<file path="config.mk">
export PLATFORM = ihp-sg13g2
export DESIGN_NAME = gnr_attractor_ctrl_flat
export DESIGN_NICKNAME = d
export VERILOG_FILES = /design/src/rtl/gnr_attractor_ctrl_if.sv /design/src/rtl/gnr_attractor_ctrl.sv /design/src/flat_wrapper.sv
export SDC_FILE = /design/constraint.sdc
export NUM_CORES = 1
export LEC_CHECK = 0
export BUFFER_PORTS_ARGS = -buffer_cell sg13g2_buf_4
export CORE_ASPECT_RATIO = 1.25
export CORE_MARGIN = 18
export CORE_UTILIZATION = 60
export DETAILED_ROUTE_END_ITERATION = 12
export PLACE_DENSITY_LB_ADDON = 0.2
export SETUP_SLACK_MARGIN = 0.5
export SYNTH_ARGS = -nofsm -noshare
export SYNTH_HDL_FRONTEND = slang
export SYNTH_SLANG_ARGS = --single-unit
</file>
<file path="constraint.sdc">
create_clock -name clk -period 3.6 [get_ports clk]
set_clock_uncertainty 0.05 [all_clocks]
set_input_delay 0.72 -clock clk [delete_from_list [all_inputs] [get_ports clk]]
set_output_delay 0.72 -clock clk [all_outputs]
set_load 0.02 [all_outputs]
</file>
<file path="src/rtl/gnr_attractor_ctrl_if.sv">
// Request/result bus of the attractor controller: a one-cycle start with its
// initial state, and the busy/done handshake with the detected results.
interface gnr_attractor_ctrl_if #(
  parameter int N_NODES = 8,
  parameter int CW      = 16
);
  logic               start;
  logic [N_NODES-1:0] init_vec;
  logic               busy;
  logic               done;
  logic               timeout;
  logic [CW-1:0]      meet_steps;
  logic [CW-1:0]      period;
  logic [N_NODES-1:0] attractor;

  modport master (
    output start, init_vec,
    input  busy, done, timeout, meet_steps, period, attractor
  );

  modport slave (
    input  start, init_vec,
    output busy, done, timeout, meet_steps, period, attractor
  );
endinterface

</file>
<file path="src/rtl/gnr_attractor_ctrl.sv">
// Floyd cycle detection over dual-copy gene-network cells, followed by an
// attractor period measurement. Moore outputs only: strobes decode the state.
module gnr_attractor_ctrl #(
  parameter int N_NODES   = 8,
  parameter int CW        = 16,
  parameter int MAX_STEPS = 1000
) (
  input  logic               clk,
  input  logic               rst,
  gnr_attractor_ctrl_if.slave bus,
  input  logic [N_NODES-1:0] s0_vec_i,
  input  logic [N_NODES-1:0] s1_vec_i,
  output logic               reset_nos_o,
  output logic [N_NODES-1:0] init_state_o,
  output logic               start_s0_o,
  output logic               start_s1_o
);

  localparam logic [CW-1:0] MaxSteps = CW'(MAX_STEPS);

  typedef enum logic [2:0] {
    IDLE, LOAD, RSTEP, RCHK, PSTEP, PCHK, DONE
  } state_e;

  state_e             state_q, state_d;
  logic [CW-1:0]      k_q, k_d;
  logic [CW-1:0]      p_q, p_d;
  logic [CW-1:0]      meet_q, meet_d;
  logic [CW-1:0]      period_q, period_d;
  logic [N_NODES-1:0] init_q, init_d;
  logic [N_NODES-1:0] attr_q, attr_d;
  logic               timeout_q, timeout_d;

  // NOTE: sequential state uses non-blocking assignments so every register
  // samples the pre-edge values of the others, independent of statement order.
  always_ff @(posedge clk) begin
    if (rst) begin
      state_q   <= IDLE;
      k_q       <= '0;
      p_q       <= '0;
      meet_q    <= '0;
      period_q  <= '0;
      init_q    <= '0;
      attr_q    <= '0;
      timeout_q <= 1'b0;
    end else begin
      state_q   <= state_d;
      k_q       <= k_d;
      p_q       <= p_d;
      meet_q    <= meet_d;
      period_q  <= period_d;
      init_q    <= init_d;
      attr_q    <= attr_d;
      timeout_q <= timeout_d;
    end
  end

  // NOTE: every signal gets a hold default before the case statement, so no
  // path through the block leaves a value unassigned and no latch is inferred.
  always_comb begin
    state_d   = state_q;
    k_d       = k_q;
    p_d       = p_q;
    meet_d    = meet_q;
    period_d  = period_q;
    init_d    = init_q;
    attr_d    = attr_q;
    timeout_d = timeout_q;

    unique case (state_q)
      IDLE: begin
        if (bus.start) begin
          init_d    = bus.init_vec;
          k_d       = '0;
          p_d       = '0;
          meet_d    = '0;
          period_d  = '0;
          attr_d    = '0;
          timeout_d = 1'b0;
          state_d   = LOAD;
        end
      end
      LOAD:  state_d = RSTEP;
      RSTEP: begin
        k_d     = k_q + CW'(1);
        state_d = RCHK;
      end
      RCHK: begin
        // Odd k leaves the tortoise half a step ahead of k/2, so only even k compares.
        if (!k_q[0] && (s0_vec_i == s1_vec_i)) begin
          meet_d  = k_q;
          attr_d  = s0_vec_i;
          state_d = PSTEP;
        end else if (k_q == MaxSteps) begin
          timeout_d = 1'b1;
          period_d  = '0;
          meet_d    = k_q;
          state_d   = DONE;
        end else begin
          state_d = RSTEP;
        end
      end
      PSTEP: begin
        p_d     = p_q + CW'(1);
        state_d = PCHK;
      end
      PCHK: begin
        if (s1_vec_i == attr_q) begin
          period_d = p_q;
          state_d  = DONE;
        end else if (p_q == MaxSteps) begin
          timeout_d = 1'b1;
          state_d   = DONE;
        end else begin
          state_d = PSTEP;
        end
      end
      DONE:    state_d = IDLE;
      default: state_d = IDLE;
    endcase
  end

  assign reset_nos_o    = (state_q == LOAD);
  assign start_s0_o     = (state_q == RSTEP);
  assign start_s1_o     = (state_q == RSTEP) || (state_q == PSTEP);
  assign init_state_o   = init_q;
  assign bus.busy       = (state_q != IDLE);
  assign bus.done       = (state_q == DONE);
  assign bus.timeout    = timeout_q;
  assign bus.meet_steps = meet_q;
  assign bus.period     = period_q;
  assign bus.attractor  = attr_q;

endmodule

</file>
<file path="src/flat_wrapper.sv">
// flat-port wrapper written by rule: the top's interface ports become plain ports
module gnr_attractor_ctrl_flat 
#(
  parameter int N_NODES   = 8,
  parameter int CW        = 16,
  parameter int MAX_STEPS = 1000
)
  (clk, rst, s0_vec_i, s1_vec_i, reset_nos_o, init_state_o, start_s0_o, start_s1_o, bus_start, bus_init_vec, bus_busy, bus_done, bus_timeout, bus_meet_steps, bus_period, bus_attractor);
  gnr_attractor_ctrl_if #(.N_NODES(N_NODES), .CW(CW)) bus_i ();
  input  logic clk;
  input  logic rst;
  input  logic [N_NODES-1:0] s0_vec_i;
  input  logic [N_NODES-1:0] s1_vec_i;
  output logic reset_nos_o;
  output logic [N_NODES-1:0] init_state_o;
  output logic start_s0_o;
  output logic start_s1_o;
  input wire logic [$bits(bus_i.start)-1:0] bus_start;
  input wire logic [$bits(bus_i.init_vec)-1:0] bus_init_vec;
  output wire logic [$bits(bus_i.busy)-1:0] bus_busy;
  output wire logic [$bits(bus_i.done)-1:0] bus_done;
  output wire logic [$bits(bus_i.timeout)-1:0] bus_timeout;
  output wire logic [$bits(bus_i.meet_steps)-1:0] bus_meet_steps;
  output wire logic [$bits(bus_i.period)-1:0] bus_period;
  output wire logic [$bits(bus_i.attractor)-1:0] bus_attractor;
  assign bus_i.start = bus_start;
  assign bus_i.init_vec = bus_init_vec;
  assign bus_busy = bus_i.busy;
  assign bus_done = bus_i.done;
  assign bus_timeout = bus_i.timeout;
  assign bus_meet_steps = bus_i.meet_steps;
  assign bus_period = bus_i.period;
  assign bus_attractor = bus_i.attractor;
  gnr_attractor_ctrl #(.N_NODES(N_NODES), .CW(CW), .MAX_STEPS(MAX_STEPS)) u_core (.clk(clk), .rst(rst), .bus(bus_i), .s0_vec_i(s0_vec_i), .s1_vec_i(s1_vec_i), .reset_nos_o(reset_nos_o), .init_state_o(init_state_o), .start_s0_o(start_s0_o), .start_s1_o(start_s1_o));
endmodule
</file>
; Word level (Yosys, flattened, before mapping)
; Cells that the tools add are included.
[op_classes]
magnitude_cmp = 0
bitwise = 0
n_div = 0
n_addsub = 2
shifts = 0
reduce_logical = 16
n_mux = 25
eq_ne = 18
mul = 0
[op_table]
columns = operator, count
row1 = $mux W16, 6
row2 = $pmux W16 S2, 3
row3 = $pmux W16 S3, 1
row4 = $add A16 B1 Y16 const B, 2
row5 = $eq A16 B10 Y1 const B, 2
row6 = $pmux W3 S6, 1
row7 = $eq A8 B8 Y1, 2
row8 = $mux W8, 2
row9 = $pmux W8 S2, 1
row10 = $mux W3, 4
row11 = $eq A3 B3 Y1 const B, 3
row12 = $ne A2 B1 Y1 const B, 4
row13 = $eq A3 B2 Y1 const B, 2
row14 = $ne A2 B2 Y1 const B, 3
row15 = $reduce_and A2 Y1, 3
row16 = $reduce_and A3 Y1, 2
row17 = $reduce_and A6 Y1, 1
row18 = $reduce_bool A2 Y1, 3
row19 = $reduce_bool A3 Y1, 2
row20 = $mux W1, 5
row21 = $reduce_and A5 Y1, 1
row22 = $eq A3 B1 Y1 const B, 1
row23 = $logic_not A3 Y1, 1
row24 = $ne A3 B1 Y1 const B, 1
row25 = other kinds (5), 5
[word_totals]
regBits = 84
memories = 0
ram_bits = 0
rom_bits = 0
output_inout_bits = 54
latchBits = 0

; Logic depth before layout (Yosys ltp)
; Gate-level depths: netlist of the first run.
[depth]
ltp_word = 4
mapped_depth = 10

; Worst setup path before layout of the first run
; No wires, ideal clock.
[synth_timing]
path_kind = input-to-reg
startpoint = in bus_start
endpoint = reg u_core.p_q[15]
setup_ps = 120
stages = 9
t_arrival_ps = 1653
n_path_buf = 3
path_slack_ps = 1777
path_cell_list = buf_2 > or2_1 > nand4_1 > buf_2 > or4_1 > buf_2 > nor3_1 > xnor2_1 > nor2_1
[synth_via]
elab_chain_len = 2
[synth_lines]
columns = element, line
row1 = from (decl), flat_wrapper.sv:18  ; input wire logic [$bits(bus_i.start)-1:0] bus_start;
row2 = $ne A2 B2 Y1 (no source line), n/a
row3 = $reduce_and A2 Y1 (no source line), n/a
row4 = to (signal assigned), gnr_attractor_ctrl.sv:49  ; p_q <= p_d;
row5 = to (decl), gnr_attractor_ctrl.sv:27  ; logic [CW-1:0] p_q, p_d;
; Every way passes these cells.
; A chain may end at the register's enable or synchronous reset.

; Worst setup path after layout of the first run
[layout_timing]
startpoint = in s1_vec_i[5]
endpoint = reg u_core.period_q[4], in the netlist u_core.bus.period[4]
[layout_via]
elab_chain_len = 4
[layout_lines]
columns = element, line
row1 = from (decl), flat_wrapper.sv:13  ; input logic [N_NODES-1:0] s1_vec_i;
row2 = $eq A8 B8 Y1, gnr_attractor_ctrl.sv:90  ; if (!k_q[0] && (s0_vec_i == s1_vec_i)) begin
row3 = $logic_and A1 B1 Y1, gnr_attractor_ctrl.sv:90
row4 = $ne A2 B2 Y1 (no source line), n/a
row5 = $reduce_and A5 Y1 (no source line) *, n/a
row6 = to (signal assigned), gnr_attractor_ctrl.sv:51  ; period_q <= period_d;
row7 = to (decl), gnr_attractor_ctrl.sv:29  ; logic [CW-1:0] period_q, period_d;
; Mark *: on every way between the ends. The rest lies on a longest branch, timed or not.

==> results of run 1 <==
-- cell type report --
class | count | area (sq um)
sequential | 84 | 4120
multi-input combinational | 343 | 3320
fill | 588 | 3310
timing repair buffer | 109 | 1370
tie | 84 | 610
clock buffer | 17 | 392
inverter | 14 | 76.2
clock inverter | 12 | 65.3
-- worst min path at each step --
stage	to	slack [ns]	depth (start not counted)
floorplan	u_core.bus.meet_steps[11]	0.23	2
global placement	u_core.bus.meet_steps[0]	0.22	2
detailed placement	u_core.bus.meet_steps[0]	0.22	2
CTS	u_core.bus.meet_steps[0]	0.23	2
global route	u_core.bus.meet_steps[0]	0.24	2
finish	u_core.bus.meet_steps[0]	0.23	2
-- sequential cells by signal, indices dropped and copies added (netlist names) --
register and cells:
u_core.state_q 3, u_core.init_state_o 8, u_core.bus.period 16, u_core.bus.attractor 8, u_core.bus.meet_steps 16, u_core.bus.timeout 1
u_core.p_q 16, u_core.k_q 16
-- stage by stage --
step	hold slack, ns	setup slack (ns)	cells
after CTS	0.235	1.45	663
after global routing	0.244	1.24	663
final	0.229	1.42	663
after global placement	0.221	1.19	634
after detailed placement	0.223	1.10	634
after floorplan	0.225	1.78	559
-- report_power, final --
part,total [W],internal [W],switching [W]
registers,0.00128,0.00127,0.00000536
logic,0.000123,0.0000516,0.0000717
clock network,0.000592,0.000345,0.000247
total,0.00199,0.00167,0.000324
-- cells in the final DEF (no fill, tap or decap), types with 11 or more instances in the layout --
cell type,synthesis,routed
sg13g2_tiehi,1,84
sg13g2_inv_1,14,26
sg13g2_xor2_1,21,21
sg13g2_nor2_1,47,47
sg13g2_nor3_1,14,14
sg13g2_xnor2_1,19,19
sg13g2_nand2b_1,19,19
sg13g2_nand2_1,55,55
sg13g2_dfrbpq_1,84,84
sg13g2_nand3_1,44,44
sg13g2_a21oi_1,39,39
sg13g2_nand4_1,11,11
sg13g2_buf_8,10,16
sg13g2_buf_4,3,81
sg13g2_o21ai_1,18,18
sg13g2_buf_1,9,28
-- cell usage after synthesis (all sizes together), types with 4 or more instances --
cell,instances
buf,34
nor3,15
and2,9
a21oi,40
nor2b,5
nand2,56
or2,4
inv,14
xor2,21
a22oi,4
nand3,44
nor2,51
or4,4
nor4,10
and4,5
o21ai,18
nand4,11
nand2b,19
xnor2,19
dfrbpq,84
-- worst max-delay path: stages --
cell             delay [ns]
sg13g2_buf_4           0.07
sg13g2_xor2_1          0.10
sg13g2_nor4_1          0.20
sg13g2_nand2_1         0.15
sg13g2_a221oi_1        0.42
sg13g2_buf_2           0.21
sg13g2_buf_1           0.14
sg13g2_buf_1           0.16
sg13g2_nand2b_1        0.10
sg13g2_a21oi_1         0.07
-- per-layer routing --
metal	routed length, um	part of all wire, %
Metal4	509	3.5
Metal5	0	0
Metal2	8320	58
Metal3	5530	39
-- cell families (layout without fill, tap and decap cells) --
kind of cell	Yosys count	count (layout)	share of synthesized area, %
multiplexers	1	1	0.226
buffers and inverters	48	152	7.49
other	1	84	0.0902
AO/OA/AOI/OAI	65	65	7.67
flip-flops	84	84	51.2
XOR/XNOR	40	40	7.22
AND/OR/NAND/NOR	237	237	26.2
==> impl_summary.txt, run 1 <==
----------------------------------------------------
[Die]
  Tapcell count ... 0
  Initial core utilization ... 60.7%
  Placeable core region ... 0.0133 sq mm
  Horizontal extent of the die ... 140 um
  Top-level I/O count ... 81
  Y dimension of the die ... 165 um
  Rows ... 34
  Die Area ... 0.0231 sq mm

[Clock tree]
  Worst-case clock buffer depth ... 2
  Gates resized, CTS repair ... 0
  CTS H-Tree Depth ... 4
  Root buffer cell ... sg13g2_buf_4
  TritonCTS clock tree ... built
  Number of clock sinks ... 84
  Register clock-pin slew on the reported worst setup and hold paths ... 0.03 ns
  TritonCTS Buffers ... 17
  Number of setup buffers added after CTS ... 0
  Cts-stage hold buffer count ... 0
  Worst-Skew Late Latency ... 0.33 ns

[Placed design]
  Total half-perimeter wirelength after legalization and detailed placement ... 11.5 mm
  Count of buffers inserted at the top-level ports ... 80
  Weighted congestion reported at the end of routability-driven placement ... 0.480
  Instance area after placement ... 0.00949 sq mm

[Timing]
  Final period utilization ... 60.6%
  Final total negative setup slack ... 0 ns
  Unrepaired setup endpoints after global routing ... false
  Count of final setup violators ... 0
  Time the worst path needs with I/O delays and setup ... 2.18 ns
  Max-fanout violation count ... 1
  Hold violation total from the final report ... 0
  Maximum clock rate ... 458 MHz
  Worst slew margin relative to its limit ... 82.1%
  Max Transition Viols Final ... 0
  Worst-Margin Slew ... 0.450 ns

[Final layout]
  Total non-filler cell area in the finished layout ... 0.00995 sq mm
  # diodes ... 0
  Post-layout nets ... 680
  Share of final-layout standard cells stronger than drive strength 1 ... 16.1%
  Fin util ... 75.0%
  Area growth from synthesis to layout ... 23.7%

[Critical path]
  Crit. End Element ... register
  Crit path launch ... s1_vec_i[5]
  Cell count of the worst reg-to-reg path ... 9
  R2R Path Start ... u_core.state_q[2]
  Type of element launching the critical path ... input pin
  Data arrival time of the worst path ... 2.34 ns
  Reg2reg setup slack ... 1.44 ns
  Maximum net fanout on the critical path ... 8
  Required time of the critical path ... 3.76 ns
  Critical path class ... in2reg
  End point of the critical path ... u_core.bus.period[4]
  Reg-to-reg critical path endpoint ... u_core.bus.period[4]

[Drt]
  Total via count after detailed routing ... 3643
  Routed wire length ... 14.4 mm
  DRC Markers ... 0
  Number of optimization iterations in the first detailed-route pass ... 4
  Routed length per instance ... 21.7 um
  Iter 0 DRT Violations ... 183
  Mean number of vias per cell ... 5.49
  Number of routed nets with antenna violations ... 0

[Worst hold path]
  Worst hold start ... u_core.bus.meet_steps[0]
  Class of the worst hold path ... reg2reg

[Power]
  Final total power ... 0.00199 W
  Power density over cell area ... 200 mW/mm^2
  VDD IR max ... 3.99 mV
  Total leakage power ... 267 nW

[Global route]
  Grt Metal4 use ... 0.230%
  Number of antenna violations at the first check in global routing ... 0
  Number of global-route vias before repair ... 3716
  GRT Metal3 Usage ... 11.9%
  Gr busiest metal ... Metal2
  GRT Metal2 Usage ... 26.2%
  Overflow left after global routing ... 0
  Global-route wire length before repair ... 23.5 mm
  Maximum number of pins on one net before global-route repair ... 17
  Total GRT Usage ... 9.06%

[Logic synthesis]
  Top cell type's share of synthesized area ... 51.2%
  Sequential cell area fraction in the yosys report ... 51.2%
  Cell variety after synth ... 36
  Summed instance area of the synthesized netlist ... 0.00805 sq mm
  Synth Instances ... 476
  Leading cell types by total area after synthesis ... sg13g2_dfrbpq_1 51%, sg13g2_nand2_1 5.0%, sg13g2_nand3_1 5.0%
  Cell type with the highest aggregate area in the netlist ... sg13g2_dfrbpq_1
  Number of synthesized register bits ... 84
  Leading register cell type out of synthesis ... sg13g2_dfrbpq_1
  Warnings, synthesis ... 1
  Syn_area_per_cell ... 16.9 sq um

[Run]
  Reported max-cap violation count ... 0

[Run status]
  Result of the run ... complete, but fails checks
  Violations in the final reports ... fanout limit

----------------------------------------------------
Note: power is estimated with default switching activity, not from simulation.
==> run 2: changes to the inputs <==
--- a/config.mk
+++ b/config.mk
@@ -5,10 +5,11 @@
 export SDC_FILE = /design/constraint.sdc
 export NUM_CORES = 1
 export LEC_CHECK = 0
+export ABC_AREA = 1
 export BUFFER_PORTS_ARGS = -buffer_cell sg13g2_buf_4
 export CORE_ASPECT_RATIO = 1.25
 export CORE_MARGIN = 18
-export CORE_UTILIZATION = 60
+export CORE_UTILIZATION = 51
 export DETAILED_ROUTE_END_ITERATION = 12
 export PLACE_DENSITY_LB_ADDON = 0.2
 export SETUP_SLACK_MARGIN = 0.5
==> constraint.sdc (replaced) <==
create_clock -name clk -period 1.97 [get_ports clk]
set_clock_uncertainty 0.05 [all_clocks]
set_input_delay 0.394 -clock clk [delete_from_list [all_inputs] [get_ports clk]]
set_output_delay 0.394 -clock clk [all_outputs]
set_load 0.02 [all_outputs]
==> impl_summary.txt, run 2 <==
----------------------------------------------------
[Logic synthesis]
  Leading register cell type out of synthesis ... sg13g2_dfrbpq_1 (unchanged)
  Leading cell types by total area after synthesis ... sg13g2_dfrbpq_1 51%, sg13g2_nand2_1 6.8%, sg13g2_nor2_1 6.1% (was sg13g2_dfrbpq_1 51%, sg13g2_nand2_1 5.0%, sg13g2_nand3_1 5.0%)
  Top cell type's share of synthesized area ... 50.8% (was 51.2%)
  Syn_area_per_cell ... 15.2 sq um (was 16.9 sq um)
  Multiplexer area fraction after synthesis ... 0% (was 0.226%)
  Number of synthesized register bits ... 84 (unchanged)
  Warnings, synthesis ... 1 (unchanged)
  Cell type with the highest aggregate area in the netlist ... sg13g2_dfrbpq_1 (unchanged)
  XOR/XNOR Fraction of Synth Area ... 2.15% (was 7.22%)
  Sequential cell area fraction in the yosys report ... 50.8% (was 51.2%)
  Synth Instances ... 532 (was 476)
  Largest family of logic cells by synthesized area ... simple AND/OR/NAND/NOR gates (unchanged)
  Summed instance area of the synthesized netlist ... 0.00810 sq mm (was 0.00805 sq mm)
  Cell with the most instances after synthesis ... sg13g2_dfrbpq_1 (unchanged)
  Cell variety after synth ... 31 (was 36)
  Simple-Gate Fraction of Synth Area ... 31.1% (was 26.2%)
  Complex-gate fraction of the synthesized area ... 7.80% (was 7.67%)
  Synth cell count leaders ... 84 x sg13g2_dfrbpq_1, 76 x sg13g2_nand2_1, 68 x sg13g2_nor2_1 (was 84 x sg13g2_dfrbpq_1, 55 x sg13g2_nand2_1, 47 x sg13g2_nor2_1)

[Placed design]
  Worst slack at placement ... 0.242 ns (was 1.10 ns)
  Weighted congestion reported at the end of routability-driven placement ... 0.474 (was 0.480)
  Inst Count DP ... 704 (was 634)
  Count of buffers inserted at the top-level ports ... 80 (unchanged)
  Total half-perimeter wirelength after legalization and detailed placement ... 12.0 mm (was 11.5 mm)

[Timing]
  Max-fanout violation count ... 1 (unchanged)
  Worst slew margin relative to its limit ... 87.3% (was 82.1%)
  Unrepaired setup endpoints after global routing ... true (was false)
  Worst-Margin Slew ... 0.317 ns (was 0.450 ns)
  Final total negative setup slack ... 0 ns (unchanged)
  Final period utilization ... 70.4%
  Time the worst path needs with I/O delays and setup ... 1.39 ns
  Max Transition Viols Final ... 0 (unchanged)
  Hold_ws ... 0.209 ns (was 0.229 ns)
  Maximum clock rate ... 722 MHz
  Final Worst Setup Slack ... 0.584 ns (was 1.42 ns)
  Hold violation total from the final report ... 0 (unchanged)
  Count of final setup violators ... 0 (unchanged)

[Power]
  Power share of the sequential group ... 51.6% (was 64.1%)
  Design internal power ... 0.00392 W (was 0.00167 W)
  Reported net switching power ... 0.000890 W (was 0.000324 W)
  VDD IR max ... 18.7 mV (was 3.99 mV)
  Power density over cell area ... 443 mW/mm^2 (was 200 mW/mm^2)
  Combinational power share ... 11.3% (was 6.2%)
  Total leakage power ... 374 nW (was 267 nW)
  Clock power share ... 37.1% (was 29.7%)
  Switching portion of total power ... 18.5% (was 16.3%)

[Run status]
  Result of the run ... complete, but fails checks (unchanged)
  Violations in the final reports ... fanout limit (unchanged)

[Run]
  Reported max-cap violation count ... 0 (unchanged)

[Clock tree]
  TritonCTS clock tree ... built (unchanged)
  Register clock-pin slew on the reported worst setup and hold paths ... 0.03 ns (about the same)
  Cts-stage hold buffer count ... 0 (unchanged)
  Number of clock sinks ... 84 (unchanged)
  Worst-case clock buffer depth ... 2 (unchanged)
  TritonCTS Buffers ... 17 (unchanged)
  CTS H-Tree Depth ... 4 (unchanged)
  Worst-Skew Late Latency ... 0.30 ns (was 0.33 ns)
  Root buffer cell ... sg13g2_buf_8 (was sg13g2_buf_4)

[Final layout]
  Share of final-layout standard cells stronger than drive strength 1 ... 22.4% (was 16.1%)
  Post-layout nets ... 773 (was 680)
  Non-filler cells, final ... 756 (was 663)
  Most frequent cells in the layout ... 84 x sg13g2_tiehi, 82 x sg13g2_buf_4, 75 x sg13g2_nand2_1 (was 84 x sg13g2_dfrbpq_1, 84 x sg13g2_tiehi, 81 x sg13g2_buf_4)
  Fin util ... 69.2% (was 75.0%)
  Fill cell count ... 758 (was 588)
  Commonest non-fill, non-tap cell in the layout ... sg13g2_tiehi
  Area growth from synthesis to layout ... 34.3% (was 23.7%)
  # diodes ... 0 (unchanged)

[Drt]
  Routed wire length ... 15.4 mm (was 14.4 mm)
  Number of optimization iterations in the first detailed-route pass ... 4 (unchanged)
  Iter 0 DRT Violations ... 213 (was 183)
  Routed length per instance ... 20.4 um (was 21.7 um)
  DRC Markers ... 0 (unchanged)
  Total via count after detailed routing ... 4020 (was 3643)
  Mean number of vias per cell ... 5.32 (was 5.49)
  Number of routed nets with antenna violations ... 0 (unchanged)

[Die]
  Die Area ... 0.0263 sq mm (was 0.0231 sq mm)
  Initial core utilization ... 51.5% (was 60.7%)
  Tapcell count ... 0 (unchanged)
  Rows ... 37 (was 34)
  Y dimension of the die ... 177 um (was 165 um)
  Horizontal extent of the die ... 149 um (was 140 um)
  Placeable core region ... 0.0157 sq mm (was 0.0133 sq mm)
  Top-level I/O count ... 81 (unchanged)

[Critical path]
  Crit. End Element ... primary output (was register)
  Data arrival time of the worst path ... 0.94 ns (was 2.34 ns)
  Type of element launching the critical path ... register (was input pin)
  Required time of the critical path ... 1.53 ns (was 3.76 ns)
  Critical path class ... reg2out (was in2reg)
  Maximum net fanout on the critical path ... 4 (was 8)

[Global route]
  Global-route wire length before repair ... 24.2 mm (was 23.5 mm)
  Number of antenna violations at the first check in global routing ... 0 (unchanged)
  Number of global-route vias before repair ... 3901 (was 3716)
  Overflow left after global routing ... 0 (unchanged)
  Maximum number of pins on one net before global-route repair ... 17 (unchanged)
  Total GRT Usage ... 8.13% (was 9.06%)

[Worst hold path]
  Class of the worst hold path ... in2reg (was reg2reg)

----------------------------------------------------
run 2: cell types whose count changed after synthesis, moves of 9 or more:
cell             previous run  this run
sg13g2_nand2b_1            19         0
sg13g2_nor2b_1              5        21
sg13g2_nor3_1              14        42
sg13g2_and2_1               9         0
sg13g2_nor2_1              47        68
sg13g2_nand4_1             11        23
sg13g2_nand3_1             44        18
sg13g2_xor2_1              21         0
sg13g2_nand2_1             55        76
sg13g2_inv_1               14        48
run 2: worst paths after layout:
path	start	to	slack (ns)	cells past startpoint
min	bus_init_vec[7]	u_core.init_state_o[7]	0.21	3
max reg2reg	u_core.p_q[0]	u_core.p_q[14]	0.59	10
min reg2reg	u_core.bus.meet_steps[0]	u_core.bus.meet_steps[0]	0.24	1
max	u_core.state_q[0]	reset_nos_o	0.58	3
run 2: cells by family after synthesis:
| logic type | after synthesis |
|---|---|
| buf+inv | 81 |
| simple gates | 286 |
| compound gates | 68 |
| flops | 84 |
| other cells | 1 |
| xor+xnor | 12 |
run 2: per-stage QoR:
stage,total power [W],instance area [sq um]
3_3_place_gp,0.00301,9780
3_5_place_dp,0.00302,9780
5_1_grt,0.00498,10900
2_1_floorplan,0.00283,8700
6_report,0.00481,10900
4_1_cts,0.00483,10600
run 2: timing repair:
action | 4_1_cts | 5_1_grt
setup buffers | 1 | 22
gates resized for setup | 1 | 32
endpoints found under the setup margin | 41 | 54
pin swaps | 0 | 11
run 2: final cells by class:
cell class	count	area (sq um)	share of cell area [%]
clock buffers	17	749	6.89
clock inverters	12	65.3	0.601
inverters	57	336	3.09
multi-input cells	366	3370	31.0
flip-flops and latches	84	4140	38.0
tie cells	84	610	5.61
repair buffers	136	1610	14.8
run 2: power by group through the flow:
stage	sequential (W)	combinational [W]	clock (W)
6_report	0.00248	0.000545	0.00178
4_1_cts	0.00248	0.000524	0.00182
3_3_place_gp	0.00250	0.000511	0
5_1_grt	0.00249	0.000603	0.00189
3_5_place_dp	0.00250	0.000519	0
2_1_floorplan	0.00254	0.000284	0
run 2: critical path, cell delays in order, from the launching register on:
cell and delay (ns):
sg13g2_dfrbpq_1 0.22, sg13g2_inv_1 0.07, sg13g2_nor3_1 0.19, sg13g2_buf_4 0.17
run 2: metal layers:
metal	vias up	track usage (%)	routed length, um	part of all wire (%)
Metal1	2185	-	-	-
Metal2	1739	23.4	9310	60
Metal3	94	10.4	5550	36
Metal4	2	0.209	559	3.6
Metal5	-	0	3	0.019
==> run 3: changes to the inputs <==
--- a/config.mk
+++ b/config.mk
@@ -9,7 +9,7 @@
 export BUFFER_PORTS_ARGS = -buffer_cell sg13g2_buf_4
 export CORE_ASPECT_RATIO = 1.25
 export CORE_MARGIN = 18
-export CORE_UTILIZATION = 51
+export CORE_UTILIZATION = 57
 export DETAILED_ROUTE_END_ITERATION = 12
 export PLACE_DENSITY_LB_ADDON = 0.2
 export SETUP_SLACK_MARGIN = 0.5
==> constraint.sdc (replaced) <==
create_clock -name clk -period 1.3 [get_ports clk]
set_clock_uncertainty 0.05 [all_clocks]
set_input_delay 0.26 -clock clk [delete_from_list [all_inputs] [get_ports clk]]
set_output_delay 0.26 -clock clk [all_outputs]
set_load 0.02 [all_outputs]
==> impl_summary.txt, run 3 (synthesis results as in run 2) <==
----------------------------------------------------
[Die]
  Rows ... 35 (was 37)
  Initial core utilization ... 57.7% (was 51.5%)
  Top-level I/O count ... 81 (unchanged)
  Tapcell count ... 0 (unchanged)
  Die Area ... 0.0241 sq mm (was 0.0263 sq mm)
  Y dimension of the die ... 169 um (was 177 um)
  Horizontal extent of the die ... 143 um (was 149 um)
  Placeable core region ... 0.0140 sq mm (was 0.0157 sq mm)

[Timing]
  Time the worst path needs with I/O delays and setup ... 1.73 ns
  Unrepaired setup endpoints after global routing ... true (unchanged)
  Maximum clock rate ... 577 MHz
  Count of final setup violators ... 67 (was 0)
  Final Worst Setup Slack ... -0.434 ns (was 0.584 ns)
  Worst-Margin Slew ... 0.306 ns (was 0.317 ns)
  Max Transition Viols Final ... 0 (unchanged)
  Final period utilization ... 133%
  Worst slew margin relative to its limit ... 87.8% (was 87.3%)
  Final total negative setup slack ... -12.78 ns (was 0 ns)
  Max-fanout violation count ... 1 (unchanged)
  Hold violation total from the final report ... 0 (unchanged)

[Drt]
  Number of routed nets with antenna violations ... 0 (unchanged)
  Mean number of vias per cell ... 6.63 (was 5.32)
  Routed wire length ... 31.6 mm (was 15.4 mm)
  Number of optimization iterations in the first detailed-route pass ... 5 (was 4)
  Total via count after detailed routing ... 6063 (was 4020)
  DRC Markers ... 0 (unchanged)
  Iter 0 DRT Violations ... 755 (was 213)
  Routed length per instance ... 34.6 um (was 20.4 um)

[Global route]
  Grt Metal4 use ... 1.60% (was 0.209%)
  Overflow left after global routing ... 0 (unchanged)
  Total GRT Usage ... 12.9% (was 8.13%)
  Gr busiest metal ... Metal2 (unchanged)
  Maximum number of pins on one net before global-route repair ... 17 (unchanged)
  GRT Metal3 Usage ... 14.8% (was 10.4%)
  Number of antenna violations at the first check in global routing ... 0 (unchanged)
  GRT Metal2 Usage ... 38.0% (was 23.4%)
  Global-route wire length before repair ... 34.7 mm (was 24.2 mm)
  Number of global-route vias before repair ... 4884 (was 3901)

[Power]
  VDD IR max ... 9.66 mV (was 18.7 mV)
  Final total power ... 0.00722 W (was 0.00481 W)
  Total leakage power ... 218 nW (was 374 nW)
  Power density over cell area ... 528 mW/mm^2 (was 443 mW/mm^2)

[Placed design]
  Total half-perimeter wirelength after legalization and detailed placement ... 13.2 mm (was 12.0 mm)
  Inst Count DP ... 760 (was 704)
  Weighted congestion reported at the end of routability-driven placement ... 0.490 (was 0.474)
  Worst slack at placement ... -0.107 ns (was 0.242 ns)
  Count of buffers inserted at the top-level ports ... 80 (unchanged)

[Clock tree]
  Worst-case clock buffer depth ... 2 (unchanged)
  TritonCTS clock tree ... built (unchanged)
  CTS H-Tree Depth ... 4 (unchanged)
  Register clock-pin slew on the reported worst setup and hold paths ... 0.04 ns (was 0.03 ns)
  Root buffer cell ... sg13g2_buf_4 (was sg13g2_buf_8)
  Number of clock sinks ... 84 (unchanged)
  Worst-Skew Late Latency ... 0.34 ns (was 0.30 ns)
  TritonCTS Buffers ... 17 (unchanged)

[Final layout]
  Most frequent cells in the layout ... 153 x sg13g2_buf_1, 87 x sg13g2_buf_8, 84 x sg13g2_tiehi (was 84 x sg13g2_tiehi, 82 x sg13g2_buf_4, 75 x sg13g2_nand2_1)
  Commonest non-fill, non-tap cell in the layout ... sg13g2_buf_1 (was sg13g2_tiehi)
  Area growth from synthesis to layout ... 69.0% (was 34.3%)
  Non-filler cells, final ... 914 (was 756)
  Share of final-layout standard cells stronger than drive strength 1 ... 45.5% (was 22.4%)
  Fill cell count ... 144 (was 758)
  # diodes ... 0 (unchanged)
  Post-layout nets ... 928 (was 773)

[Worst hold path]
  Class of the worst hold path ... in2reg (unchanged)

[Run status]
  Result of the run ... complete, but fails checks (unchanged)
  Violations in the final reports ... fanout limit, setup timing (was fanout limit)

[Run]
  Reported max-cap violation count ... 0 (unchanged)

[Critical path]
  Critical path class ... reg2reg (was reg2out)
  Type of element launching the critical path ... register (unchanged)
  Maximum net fanout on the critical path ... 2 (was 4)
  Data arrival time of the worst path ... 1.88 ns (was 0.94 ns)
  Crit. End Element ... register (was primary output)
  Required time of the critical path ... 1.44 ns (was 1.53 ns)

----------------------------------------------------
## run 3: changes by cell type in the layout (fill, tap and decap cells not counted), sizes merged
| cell | delta |
|---|---|
| buf | +158 |
## run 3: timing repair
| action | in CTS | in global routing |
|---|---|---|
| endpoints found under the hold margin | 0 | 0 |
| endpoints found under the setup margin | 138 | 138 |
| gates resized for setup | 183 | 107 |
| setup buffers | 76 | 46 |
| hold buffers | 0 | 0 |
| pin swaps | 59 | 50 |
## run 3: final timing paths
kind,from,to,slack (ns),depth (start not counted)
hold / removal,rst,u_core.k_q[12],0.03,2
hold reg to reg,u_core.bus.period[9],u_core.bus.period[9],0.26,2
setup reg to reg,u_core.p_q[1],u_core.p_q[15],-0.43,11
setup / recovery,u_core.p_q[1],u_core.p_q[15],-0.43,11
## run 3: critical path, cell delays in order (launching register included)
cell	delay, ns
sg13g2_dfrbpq_1	0.22
sg13g2_nand2_2	0.10
sg13g2_nor2_2	0.09
sg13g2_nand3_1	0.13
sg13g2_nor3_2	0.14
sg13g2_nand3_1	0.15
sg13g2_buf_1	0.11
sg13g2_nor3_2	0.12
sg13g2_nand3_1	0.12
sg13g2_nand2_1	0.10
sg13g2_nand2_1	0.12
sg13g2_nor2b_1	0.14
## run 3: routing by layer
layer | routed length (um) | up-vias
Metal5 | 107 | -
Metal3 | 9920 | 703
Metal4 | 6510 | 27
Metal1 | - | 2487
Metal2 | 15000 | 2846
## run 3: layout make-up
| cell class | instances | area (sq um) | area share, % |
|---|---|---|---|
| Sequential cell | 84 | 4220 | 30.9 |
| Multi-Input combinational cell | 366 | 4050 | 29.6 |
| Timing Repair Buffer | 291 | 3940 | 28.8 |
| Tie cell | 84 | 610 | 4.45 |
| Clock buffer | 20 | 414 | 3.02 |
| Inverter | 57 | 390 | 2.85 |
| Clock inverter | 12 | 65.3 | 0.477 |
## run 3: report_power, final
group	switching [W]	total (W)	internal (W)
Clock	0.000822	0.00181	0.000984
Combinational	0.000749	0.00158	0.000835
Sequential	0.000100	0.00383	0.00373
## run 3: through the flow
stage / hold slack [ns] / util, % / instance area (sq um)
after floorplan: 0.241 / - / 9040
after global placement: 0.228 / 75.4 / 10600
after detailed placement: 0.239 / 75.4 / 10600
after CTS: 0.0167 / 90.3 / 12700
after global routing: 0.00669 / 97.5 / 13700
final: 0.0338 / 97.5 / 13700
